**config.mk**
```make
export PLATFORM = ihp-sg13g2
export DESIGN_NAME = lsu_mem_stage
export DESIGN_NICKNAME = d
export VERILOG_FILES = /design/src/rtl/riscv_pkg.sv /design/src/rtl/lsu_load_align.sv /design/src/rtl/lsu_mem_stage.sv
export SDC_FILE = /design/constraint.sdc
export NUM_CORES = 1
export LEC_CHECK = 0
export ABC_CLOCK_PERIOD_IN_PS = 4600
export BUFFER_PORTS_ARGS = -buffer_cell sg13g2_buf_2
export CAP_MARGIN = 25
export CORE_MARGIN = 35
export CORE_UTILIZATION = 47
export CTS_CLUSTER_DIAMETER = 60
export DETAILED_ROUTE_END_ITERATION = 10
export PLACE_DENSITY = 0.84
export SLEW_MARGIN = 20
export SYNTH_ARGS = -nofsm -noshare
export SYNTH_HDL_FRONTEND = slang
export SYNTH_SLANG_ARGS = --single-unit
```
**constraint.sdc**
```tcl
create_clock -name i_clk -period 4.6 [get_ports i_clk]
set_input_delay 0.46 -clock i_clk [delete_from_list [all_inputs] [get_ports i_clk]]
set_output_delay 0.46 -clock i_clk [all_outputs]
set_load 0.1 [all_outputs]
```
**src/rtl/riscv_pkg.sv**
```systemverilog
// Shared LSU definitions: access sizes, FSM states, exception bit positions,
// and the misalignment rule used by the memory stage.
package riscv_pkg;

  localparam logic [1:0] MEM_SIZE_BYTE = 2'b00;
  localparam logic [1:0] MEM_SIZE_HALF = 2'b01;
  localparam logic [1:0] MEM_SIZE_WORD = 2'b10;

  localparam int EXC_LD_MISALIGN = 0;
  localparam int EXC_ST_MISALIGN = 1;
  localparam int EXC_BUS_ERR     = 2;

  typedef enum logic {
    IDLE     = 1'b0,
    WAIT_RSP = 1'b1
  } lsu_state_t;

  // Load context captured at grant time and consumed when rvalid returns.
  typedef struct packed {
    logic [1:0] offset;
    logic [1:0] size;
    logic       is_unsigned;
  } ld_ctx_t;

  // Size 2'b11 is treated as a word access.
  function automatic logic is_misaligned(input logic [1:0] size, input logic [1:0] off);
    return ((size == MEM_SIZE_HALF) && off[0]) || (size[1] && (off != 2'b00));
  endfunction

endpackage

```
**src/rtl/lsu_load_align.sv**
```systemverilog
// Load lane extraction: shifts the addressed byte/half down to bit 0 and
// sign- or zero-extends it.
module lsu_load_align
  import riscv_pkg::*;
(
  input  logic [31:0] rdata,
  input  logic [1:0]  offset,
  input  logic [1:0]  size,
  input  logic        is_unsigned,
  output logic [31:0] result
);

  logic [31:0] lane;

  assign lane = rdata >> {offset, 3'b000};

  always_comb begin
    result = rdata;
    case (size)
      MEM_SIZE_BYTE: result = {{24{~is_unsigned & lane[7]}}, lane[7:0]};
      MEM_SIZE_HALF: result = {{16{~is_unsigned & lane[15]}}, lane[15:0]};
      default: ;
    endcase
  end

endmodule

```
**src/rtl/lsu_mem_stage.sv**
```systemverilog
// Memory-stage LSU: req/gnt/rvalid data bus, load alignment, stall control
// and a registered writeback bundle. Define LSU_BUS_TIMEOUT_EN to abandon
// accesses that wait TIMEOUT_CYCLES and flag a bus error.
module lsu_mem_stage
  import riscv_pkg::*;
#(
  parameter int DATA_WIDTH     = 32,
  parameter int ADDRESS_WIDTH  = 32,
  parameter int REG_NUM        = 32,
  parameter int TIMEOUT_CYCLES = 16
) (
  input  logic                       i_clk,
  input  logic                       i_rst,
  input  logic                       i_valid,
  input  logic [ADDRESS_WIDTH-1:0]   i_addr,
  input  logic [DATA_WIDTH-1:0]      i_store_data,
  input  logic                       i_is_load,
  input  logic                       i_is_store,
  input  logic [1:0]                 i_mem_size,
  input  logic                       i_mem_load_unsigned,
  input  logic                       i_rf_wr_en,
  input  logic [$clog2(REG_NUM)-1:0] i_rd_addr,
  input  logic [ADDRESS_WIDTH-1:0]   i_pc,
  output logic                       o_stall,
  output logic                       o_dmem_req,
  output logic                       o_dmem_we,
  output logic [ADDRESS_WIDTH-1:0]   o_dmem_addr,
  output logic [3:0]                 o_dmem_be,
  output logic [DATA_WIDTH-1:0]      o_dmem_wdata,
  input  logic                       i_dmem_gnt,
  input  logic                       i_dmem_rvalid,
  input  logic [DATA_WIDTH-1:0]      i_dmem_rdata,
  output logic                       o_wb_valid,
  output logic                       o_wb_rf_wr_en,
  output logic [$clog2(REG_NUM)-1:0] o_wb_rd_addr,
  output logic [DATA_WIDTH-1:0]      o_wb_data,
  output logic [ADDRESS_WIDTH-1:0]   o_wb_pc,
  output logic [2:0]                 o_m_exception
);

  lsu_state_t state, state_nxt;
  ld_ctx_t    ctx;

  logic                  mem_op, misalign, req_raw, req, timeout;
  logic                  fire, ld_done;
  logic [3:0]            be;
  logic [DATA_WIDTH-1:0] wdata, ld_val;
  logic [2:0]            exc_nxt;

  assign mem_op   = i_valid & (i_is_load | i_is_store);
  assign misalign = mem_op & is_misaligned(i_mem_size, i_addr[1:0]);
  assign req_raw  = (state == IDLE) & mem_op & ~misalign;

`ifdef LSU_BUS_TIMEOUT_EN
  localparam int TW = $clog2(TIMEOUT_CYCLES + 1);
  logic [TW-1:0] to_cnt;
  logic          waiting;

  assign waiting = (state == IDLE) ? (req_raw & ~i_dmem_gnt) : ~i_dmem_rvalid;
  assign timeout = waiting & (to_cnt == TW'(TIMEOUT_CYCLES));

  always_ff @(posedge i_clk or posedge i_rst) begin
    if (i_rst)                   to_cnt <= '0;
    else if (!waiting || timeout) to_cnt <= '0;
    else                         to_cnt <= to_cnt + 1'b1;
  end
`else
  assign timeout = 1'b0;
`endif

  always_comb begin
    be    = 4'hF;
    wdata = i_store_data;
    case (i_mem_size)
      MEM_SIZE_BYTE: begin
        be    = 4'b0001 << i_addr[1:0];
        wdata = {4{i_store_data[7:0]}};
      end
      MEM_SIZE_HALF: begin
        be    = 4'b0011 << i_addr[1:0];
        wdata = {2{i_store_data[15:0]}};
      end
      default: ;
    endcase
  end

  assign o_dmem_req   = req;
  assign o_dmem_we    = req & i_is_store & ~i_is_load;
  assign o_dmem_addr  = req ? {i_addr[ADDRESS_WIDTH-1:2], 2'b00} : '0;
  assign o_dmem_be    = req ? be : 4'h0;
  assign o_dmem_wdata = req ? wdata : '0;

  always_comb begin
    state_nxt = state;
    req       = 1'b0;
    o_stall   = 1'b0;
    fire      = 1'b0;
    ld_done   = 1'b0;
    unique case (state)
      IDLE: begin
        req = req_raw & ~timeout;
        if (timeout) begin
          fire = 1'b1;
        end else if (req_raw) begin
          if (!i_dmem_gnt)     o_stall = 1'b1;
          else if (i_is_load) begin
            o_stall   = 1'b1;
            state_nxt = WAIT_RSP;
          end else             fire = 1'b1;
        end else begin
          fire = i_valid;
        end
      end
      WAIT_RSP: begin
        if (timeout) begin
          fire      = 1'b1;
          state_nxt = IDLE;
        end else if (i_dmem_rvalid) begin
          fire      = 1'b1;
          ld_done   = 1'b1;
          state_nxt = IDLE;
        end else begin
          o_stall = 1'b1;
        end
      end
    endcase
  end

  always_comb begin
    exc_nxt                  = '0;
    exc_nxt[EXC_LD_MISALIGN] = misalign & i_is_load;
    exc_nxt[EXC_ST_MISALIGN] = misalign & ~i_is_load;
    exc_nxt[EXC_BUS_ERR]     = timeout;
  end

  lsu_load_align u_align (
    .rdata      (i_dmem_rdata),
    .offset     (ctx.offset),
    .size       (ctx.size),
    .is_unsigned(ctx.is_unsigned),
    .result     (ld_val)
  );

  always_ff @(posedge i_clk or posedge i_rst) begin
    if (i_rst) begin
      state <= IDLE;
      ctx   <= '0;
    end else begin
      state <= state_nxt;
      if (req & i_dmem_gnt & i_is_load)
        ctx <= '{offset: i_addr[1:0], size: i_mem_size, is_unsigned: i_mem_load_unsigned};
    end
  end

  // The bundle is cleared on non-firing cycles so a bubble never carries stale state.
  always_ff @(posedge i_clk or posedge i_rst) begin
    if (i_rst) begin
      o_wb_valid    <= 1'b0;
      o_wb_rf_wr_en <= 1'b0;
      o_wb_rd_addr  <= '0;
      o_wb_data     <= '0;
      o_wb_pc       <= '0;
      o_m_exception <= '0;
    end else if (fire) begin
      o_wb_valid    <= 1'b1;
      o_wb_rf_wr_en <= i_rf_wr_en & (ld_done | ~(i_is_load | i_is_store));
      o_wb_rd_addr  <= i_rd_addr;
      o_wb_data     <= ld_done ? ld_val : DATA_WIDTH'(i_addr);
      o_wb_pc       <= i_pc;
      o_m_exception <= exc_nxt;
    end else begin
      o_wb_valid    <= 1'b0;
      o_wb_rf_wr_en <= 1'b0;
      o_wb_rd_addr  <= '0;
      o_wb_data     <= '0;
      o_wb_pc       <= '0;
      o_m_exception <= '0;
    end
  end

endmodule
```
==> metrics, run 1 <==
area grow syn2layout 37.1%; placeable core region 16200 um^2; worst setup slack before clock tree synthesis 1.98 ns; relative contribution of the clock network to total power 0.211; outcome finished, violations left; width of the chip 200 um; synthesized flop and latch total 79; initial detailed-routing violation count 322; fillers 803; final weighted congestion in routability-driven placement 0.650; global-route wire length before repair 39600 um; final-layout worst hold slack 0.268 ns; violations in the final reports max-fanout violations; Placement Rows 33; pins over their fanout limit 1; Mean Syn Cell Area 15.4 um^2; # Post-CTS Setup Buffers 0; placed instance area 10600 um^2; fraction of power consumed by combinational cells 0.302; dominant cells by area after synthesis dfrbpq_1, a221oi_1, and2_1; max capacitance violation total 0; vias in the first global route 4736; CTS buffer count 17; cell taking the most area after synthesis dfrbpq_1; number of distinct library cells after synthesis 28; via count 4758; die extent in y 200 um; crit end category output pin; DRC violations left 0; Placed Instances 817; ports placed on the boundary 289; effective utilization at floorplan 0.493; maximum root-to-sink buffer count 2; routed length on Metal4 800 um; launching element type of the critical path input pin; actual slew at the worst max-slew pin 0.372 ns; # port buffers 285; CTS tree done; ratio of cells with drive above 1 in the final layout 0.364; sequential area share after synthesis 0.484; wire length on Metal2 13900 um; routed vias/inst 5.70; pins over their slew limit 0; sequential power share 0.487; maximum operating frequency 376 MHz; Worst EP arrival 2.20 ns; Post-CTS Hold Buffers 0; total iterations of the first detailed-routing run 4; count of antenna diodes in the layout 0; wire length on Metal3 14600 um; net count of the finished layout 980; Post-CTS Resized 0; post-synthesis instance total 519; DPL Wire Length 25500 um; largest fanout of any net on the critical path 8; top-area cell type share of the netlist area 0.484; cell with the most instances after synthesis dfrbpq_1; unrepaired setup endpoints after global routing false; Overall Global Routing Usage 0.0937; H-tree depth reported by CTS 4; path class of the lowest-slack min-delay path in2reg; final wirelength 29400 um; latest clock arrival within the worst-skew pair 0.34 ns; die area 40200 um^2; CTS sink cnt 79; cell-internal power 1430 uW; final period utilization 0.579; highest layer used for signal routing Metal4; areal power density over the cells 190 nW/um^2; standby leakage power 0.406 uW; relative slew slack 0.852; switching share of power 0.313; post-route standard cell area excluding fillers 11000 um^2; required arrival time at the worst endpoint 4.14 ns; antenna violations before repair 0; area of the mapped netlist 8000 um^2; top cell types by occurrence after synthesis dfrbpq_1, nor2_1, and2_1; Root Buffer Master buf_4; most used flip-flop cell after synthesis dfrbpq_1; average wire per cell in the routed design 35.2 um; slack of the critical path 1.94 ns; Peak supply drop 0.00158 V; number of setup violations in the final report 0; Cell Count, Final, Fillers Out 835; well tap count 0; endpoints failing hold 0; category of the critical setup timing path in2out; final setup skew 0.00479 ns; switching pwr 652 uW; largest net degree at the start of global routing 17; remaining global-route overflow 0; number of antenna-violating nets in the routed design 0; clock period minus worst slack 2.66 ns; number of warnings reported in the yosys synthesis log 1; final sum of negative setup slack 0 ns; post-CTS clock slew at the launch and capture registers of the worst setup and hold paths 0.03 ns
final timing paths:
check | slack [ns] | cells after the start | end | startpoint
setup reg to reg | 2.82 | 9 | o_wb_rf_wr_en | state
max in group asynchronous | 3.28 | 6 | o_wb_data[25] | i_rst
hold / removal | 0.27 | 2 | o_wb_pc[16] | i_pc[16]
min in group asynchronous | 0.57 | 3 | o_wb_pc[4] | i_rst
setup / recovery | 1.94 | 10 | o_dmem_addr[9] | i_mem_size[0]
hold reg to reg | 0.34 | 1 | ctx[0] | ctx[0]
stage by stage:
stage               utilization  power, uW
floorplan                     -       1490
global placement          0.651       1630
detailed placement        0.651       1650
CTS                       0.676       2090
global route              0.676       2150
finish                    0.676       2080
power by group through the flow:
stage	registers [uW]	clock network [uW]	logic, uW
finish	1020	440	629
global placement	1020	0	610
global route	1020	472	662
detailed placement	1030	0	622
CTS	1020	445	624
floorplan	1170	0	322
state kept, by name, indices dropped and copies added, names as in the netlist:
name and count:
o_wb_rf_wr_en 1, ctx 5, o_wb_data 32, o_wb_rd_addr 5, o_wb_valid 1, o_m_exception 2, state 1, o_wb_pc 32
final cells by class:
class                   count  area (um^2)  share of cell area
clock inverters             1         5.44            0.000496
flip-flops and latches     79         3870               0.353
inverters                  32          189              0.0172
multi-input cells         357         3460               0.315
tie cells                   3         21.8             0.00199
clock buffers              17          392              0.0357
repair buffers            346         3030               0.276
worst max-delay path, stage by stage:
cell	delay (ns)
buf_2	0.11
a21o_1	0.15
and2_1	0.11
or2_1	0.21
buf_1	0.23
buf_1	0.20
buf_1	0.23
buf_1	0.21
nor2_1	0.07
buf_2	0.21
routing by layer:
| layer | track usage | vias to the layer above |
|---|---|---|
| Metal5 | 0 | - |
| Metal4 | 0.00110 | 0 |
| Metal3 | 0.164 | 134 |
| Metal2 | 0.214 | 2209 |
| Metal1 | - | 2415 |
placed cells by master (no fill, tap or decap):
cell,count
a21o_1,3
a21oi_1,48
a221oi_1,33
a22oi_1,1
and2_1,52
and3_1,2
buf_1,61
buf_2,285
buf_4,1
buf_8,16
dfrbpq_1,79
inv_1,31
inv_2,1
inv_8,1
mux2_1,17
nand2_1,37
nand2b_1,29
nand3_1,8
nand3b_1,7
nor2_1,63
nor2b_1,10
nor3_1,12
o21ai_1,26
or2_1,5
or4_1,1
tielo,3
xnor2_1,2
xor2_1,1
cell families (layout without fill, tap and decap cells):
family,after synthesis,after routing,synth area share
mux,17,17,0.0386
other cells,1,3,0.000908
xor+xnor,3,3,0.00545
buf+inv,82,396,0.0826
simple gates,226,226,0.238
compound gates,111,111,0.150
flops,79,79,0.484
Note: power is estimated with default switching activity, not from simulation.
==> inputs of run 2 (changes only) <==
Settings changed: ABC_AREA set to 1, ABC_CLOCK_PERIOD_IN_PS 4600 to 2610, PLACE_DENSITY 0.84 to 0.83.
Clock period 4.6 ns to 2.61 ns, I/O delays scaled along.
==> run 2 against run 1 <==
Total power is 75% higher. Clock skew decreased by 0.0023 ns. Core utilization shrank 1.8 points. The flow still finishes with violations (max-fanout violations). Routed wire length decreased by 3.1%. Die area up 2.2%. Register-to-register slack got worse by 1.7 ns. Global-route usage shrank 0.49 points. Sequential power up 75%. First-iteration DRC count is 20% lower.
==> metrics, run 2 <==
areal power density over the cells 325 nW/um^2; sequential area share after synthesis 0.468; Worst EP arrival 1.65 ns; most used flip-flop cell after synthesis dfrbpq_1; Global Route Metal3 Usage 0.147; CTS sink cnt 79; outcome finished, violations left; launching point of the worst reg2reg path state; dominant cells by area after synthesis dfrbpq_1, nor2_1, nand2_1; Peak supply drop 0.00431 V; Post-CTS Resized 0; cell mode on critical path buf_1; net count of the finished layout 1081; die extent in y 203 um; placeable core region 17000 um^2; clock period minus worst slack 1.91 ns; number of distinct library cells after synthesis 24; H-tree depth reported by CTS 4; largest net degree at the start of global routing 17; leading cell type in the layout, fill and taps excluded buf_2; global-route wire length before repair 39300 um; top-area cell type share of the netlist area 0.468; average wire per cell in the routed design 30.4 um; launching element type of the critical path register; violations in the final reports max-fanout violations; global routing Metal2 resource utilization 0.215; number of antenna-violating nets in the routed design 0; utilization after layout 0.657; final wirelength 28500 um; Largest regs o_wb_data (32), o_wb_pc (32); most frequent cells in the layout buf_2, nor2_1, nand2_1, dfrbpq_1, buf_1; CP max stage cell buf_2; fraction of power consumed by combinational cells 0.298; cell with the most instances after synthesis nor2_1; GR Util Metal4 0; max capacitance violation total 0; CTS tree done; cell-internal power 2490 uW; standby leakage power 0.438 uW; maximum root-to-sink buffer count 2; endpoints failing hold 0; ordered list of cells on the worst path nor3_2 -> nand2_2 -> buf_1 -> buf_1 -> buf_1 -> a21oi_1 -> buf_2; initial detailed-routing violation count 259; relative contribution of the clock network to total power 0.210; final sum of negative setup slack 0 ns; effective utilization at floorplan 0.485; Root Buffer Master buf_4; DRC violations left 0; remaining global-route overflow 0; maximum operating frequency 522 MHz; antenna violations before repair 0; top cell types by occurrence after synthesis nor2_1, nand2_1, dfrbpq_1; largest fanout of any net on the critical path 8; cell taking the most area after synthesis dfrbpq_1; final weighted congestion in routability-driven placement 0.639; ports placed on the boundary 289; Post-CTS Hold Buffers 0; width of the chip 203 um; crit path from state; total iterations of the first detailed-routing run 4; pins over their fanout limit 1; Mean Syn Cell Area 13.6 um^2; ratio of cells with drive above 1 in the final layout 0.343; switching share of power 0.314; vias in the first global route 4744; unrepaired setup endpoints after global routing false; worst reg2reg setup slack 1.12 ns; number of setup violations in the final report 0; worst setup path end o_dmem_wdata[25]; Overall Global Routing Usage 0.0888; die area 41000 um^2; Sequential Area 3870 um^2; DPL Wire Length 25000 um; pins over their slew limit 0; sequential power share 0.492; area of the mapped netlist 8260 um^2; post-synthesis instance total 609; relative slew slack 0.889; fillers 904; area grow syn2layout 35.4%; routed vias/inst 5.17; Placement Rows 34; actual slew at the worst max-slew pin 0.280 ns; number of warnings reported in the yosys synthesis log 1; required arrival time at the worst endpoint 2.35 ns; final setup skew 0.00252 ns; CTS buffer count 17; count of antenna diodes in the layout 0; category of the critical setup timing path reg2out; path class of the lowest-slack min-delay path in2reg; post-CTS clock slew at the launch and capture registers of the worst setup and hold paths 0.03 ns; # Post-CTS Setup Buffers 0; terminus of the critical flop-to-flop path o_wb_pc[27]; crit end category output pin; switching pwr 1140 uW; final period utilization 0.734; busiest layer in global routing Metal2; via count 4836; # port buffers 285; multi-input logic area 3470 um^2; synthesized flop and latch total 79; cell count of the worst reg-to-reg path 9; well tap count 0; delay contributed by the slowest stage of the critical path 0.24 ns; latest clock arrival within the worst-skew pair 0.33 ns
[run 2: changes by cell type in the layout (fill, tap and decap cells not counted), sizes merged, moves of 13 or more]
cell	previous run	this run
nor2b	10	50
inv	33	65
nand3	8	26
a22oi	1	14
a221oi	33	1
mux2	17	0
nor2	63	133
nand2b	29	9
nand2	37	115
and2	52	0
[run 2: cell families after synthesis]
logic type	after synthesis	synth area share
DFF	79	0.468
other	1	0.000878
buffers and inverters	104	0.111
AOI/OAI and AO/OA	87	0.0992
and+or+nand+nor	338	0.321
[run 2: per-layer routing]
metal   routed length [um]  part of all wire
Metal2               15000              0.53
Metal3               13000              0.46
Metal4                 439             0.015
Metal5                   0                 0
[run 2: stage by stage]
step                setup slack [ns]  cells  hold slack [ns]  cell area [um^2]  total power (uW)
floorplan                      0.770    611            0.277              8280              2630
global placement               0.896    918            0.305             10800              2880
detailed placement             0.832    918            0.309             10800              2880
CTS                            0.690    936           0.0628             11200              3650
global route                   0.571    936           0.0492             11200              3770
finish                         0.696    936           0.0761             11200              3640
[run 2: critical path, delay by kind of cell, from the launching register on]
family,cells,cell delay [ns]
AND/OR/NAND/NOR,2,0.28
flip-flops,1,0.22
AO/OA/AOI/OAI,1,0.10
buffers and inverters,4,0.72
[run 2: layout make-up]
class	instances	area share
multi-input combinational	425	0.310
inverter	64	0.0349
clock inverter	1	0.000486
timing repair buffer	347	0.272
clock buffer	17	0.0350
sequential	79	0.346
tie	3	0.00195
[run 2: worst min path at each step]
stage,startpoint,endpoint,slack [ns],cells after the start
finish,i_is_load,o_m_exception[1],0.08,2
global route,i_rd_addr[0],o_wb_rd_addr[0],0.05,2
CTS,i_is_load,o_m_exception[1],0.06,2
detailed placement,ctx[0],ctx[0],0.31,2
global placement,ctx[0],ctx[0],0.30,2
floorplan,ctx[0],ctx[0],0.28,2
[run 2: power by group through the flow]
stage / Combinational (uW) / Clock [uW] / Sequential [uW]
detailed placement: 1080 / 0 / 1800
global route: 1150 / 826 / 1790
floorplan: 542 / 0 / 2090
global placement: 1070 / 0 / 1800
CTS: 1080 / 782 / 1790
finish: 1080 / 766 / 1790
==> inputs of run 3 (changes only) <==
Settings changed: ABC_CLOCK_PERIOD_IN_PS 2610 to 1600, CORE_UTILIZATION 47 to 42, PLACE_DENSITY 0.83 to 0.78.
Clock period 2.61 ns to 1.6 ns, I/O delays scaled along.
==> run 3 against run 2 <==
The flow still finishes with violations (max-fanout violations). Sequential share of layout area is 6.0 points lower. Sequential power is 64% higher. First-iteration DRC count is 24% lower. Clock power grew to 2.8 times the previous value. Sequential cell count stayed put. Critical endpoint is now o_dmem_addr[20]. Largest cell class is now buffers.
==> metrics, run 3 (synthesized netlist as in run 2, its figures left out) <==
routed length on Metal4 761 um; final weighted congestion in routability-driven placement 0.638; CTS sink cnt 79; routed vias/inst 5.32; placeable core region 19100 um^2; count of antenna diodes in the layout 0; Root Buffer Master buf_8; endpoints failing hold 0; H-tree depth reported by CTS 4; DPL Wire Length 26900 um; outcome finished, violations left; unrepaired setup endpoints after global routing false; # port buffers 285; Overall Global Routing Usage 0.0905; largest fanout of any net on the critical path 6; net count of the finished layout 1094; well tap count 0; Worst EP arrival 1.30 ns; final wirelength 31200 um; effective utilization at floorplan 0.433; final period utilization 0.914; clock period minus worst slack 1.46 ns; number of antenna-violating nets in the routed design 0; hold depth 2; remaining global-route overflow 0; launching element type of the critical path register; largest net degree at the start of global routing 17; wire length on Metal3 14100 um; total iterations of the first detailed-routing run 4; maximum operating frequency 684 MHz; violations in the final reports max-fanout violations; path class of the lowest-slack min-delay path in2reg; pins over their fanout limit 1; required arrival time at the worst endpoint 1.44 ns; width of the chip 210 um; average wire per cell in the routed design 32.9 um; Placement Rows 36; maximum root-to-sink buffer count 2; pins over their slew limit 0; relative slew slack 0.905; most frequent cells in the layout buf_2, nor2_1, nand2_1, dfrbpq_1, buf_16; crit end category output pin; areal power density over the cells 523 nW/um^2; vias in the first global route 5050; Cell Count, Final, Fillers Out 949; wire length on Metal2 16300 um; area grow syn2layout 63.7%; cell count of the worst reg-to-reg path 9; die area 44200 um^2; Peak supply drop 0.00498 V; latest clock arrival within the worst-skew pair 0.29 ns; leading cell type in the layout, fill and taps excluded buf_2; actual slew at the worst max-slew pin 0.239 ns; antenna violations before repair 0; Placed Instances 926; category of the critical setup timing path reg2out; global-route wire length before repair 42900 um; final sum of negative setup slack 0 ns; CTS buffer count 17; DRC violations left 0; highest layer used for signal routing Metal5; Largest regs o_wb_data (32), o_wb_pc (32); initial detailed-routing violation count 196; CTS tree done; final setup skew 0.0113 ns; die extent in y 210 um; fillers 896; number of setup violations in the final report 0; via count 5050; standby leakage power 0.496 uW; post-CTS clock slew at the launch and capture registers of the worst setup and hold paths 0.03 ns; ports placed on the boundary 289; max capacitance violation total 0; ratio of cells with drive above 1 in the final layout 0.351
run 3: cell count changes in the layout (fill, tap and decap cells not counted):
cell,previous run,this run
buf_16,0,64
buf_2,287,241
buf_8,16,5
dlygate4sd3_1,0,4
buf_4,1,4
a21oi_1,45,44
a21oi_2,0,1
buf_1,60,59
inv_1,56,55
inv_2,6,7
run 3: metal layers:
layer	vias up	GRT usage
Metal4	2	0.000776
Metal5	-	0
Metal1	2629	-
Metal2	2287	0.220
Metal3	132	0.148
run 3: path summary, 6_finish.rpt:
path / from / to / slack (ns)
min in group asynchronous: i_rst / o_wb_rd_addr[3] / 0.15
setup / recovery: state / o_dmem_addr[20] / 0.14
max in group asynchronous: i_rst / ctx[0] / 0.97
hold / removal: i_is_load / o_m_exception[1] / 0.01
hold reg to reg: ctx[0] / ctx[0] / 0.32
setup reg to reg: ctx[3] / o_wb_data[29] / 0.30
run 3: timing repair:
action / 4_1_cts / 5_1_grt
setup buffers: 0 / 1
gates resized for setup: 0 / 1
hold buffers: 0 / 4
hold endpoints to repair: 0 / 4
endpoints found under the setup margin: 0 / 48
run 3: through the flow:
step / worst slack [ns] / util / area, um^2 / total power [uW] / hold slack (ns)
floorplan: 0.178 / - / 8280 / 4290 / 0.216
global placement: 0.228 / 0.666 / 12700 / 4920 / 0.297
detailed placement: 0.175 / 0.666 / 12700 / 4940 / 0.313
CTS: 0.00442 / 0.705 / 13400 / 7100 / 0.00253
global route: 0.0362 / 0.709 / 13500 / 7280 / 0.000147
finish: 0.138 / 0.709 / 13500 / 7080 / 0.0102
run 3: final cells by class:
class / count / area (um^2) / share of cell area
Timing Repair Buffer: 360 / 5010 / 0.370
Sequential cell: 79 / 3870 / 0.286
Multi-Input combinational cell: 425 / 3480 / 0.257
Clock buffer: 17 / 749 / 0.0554
Inverter: 64 / 392 / 0.0290
Tie cell: 3 / 21.8 / 0.00161
Clock inverter: 1 / 5.44 / 0.000402
run 3: worst max-delay path, cell delays in order, from the launching register on:
cell,delay [ns]
dfrbpq_1,0.20
nor3_2,0.13
nand2_2,0.11
buf_4,0.13
buf_2,0.11
nor2_1,0.18
buf_16,0.14
run 3: power breakdown:
group | total, uW | switching (uW) | internal, uW
clock | 2140 | 640 | 1500
sequential | 2930 | 54.2 | 2880
combinational | 2010 | 1370 | 638
total | 7080 | 2070 | 5010
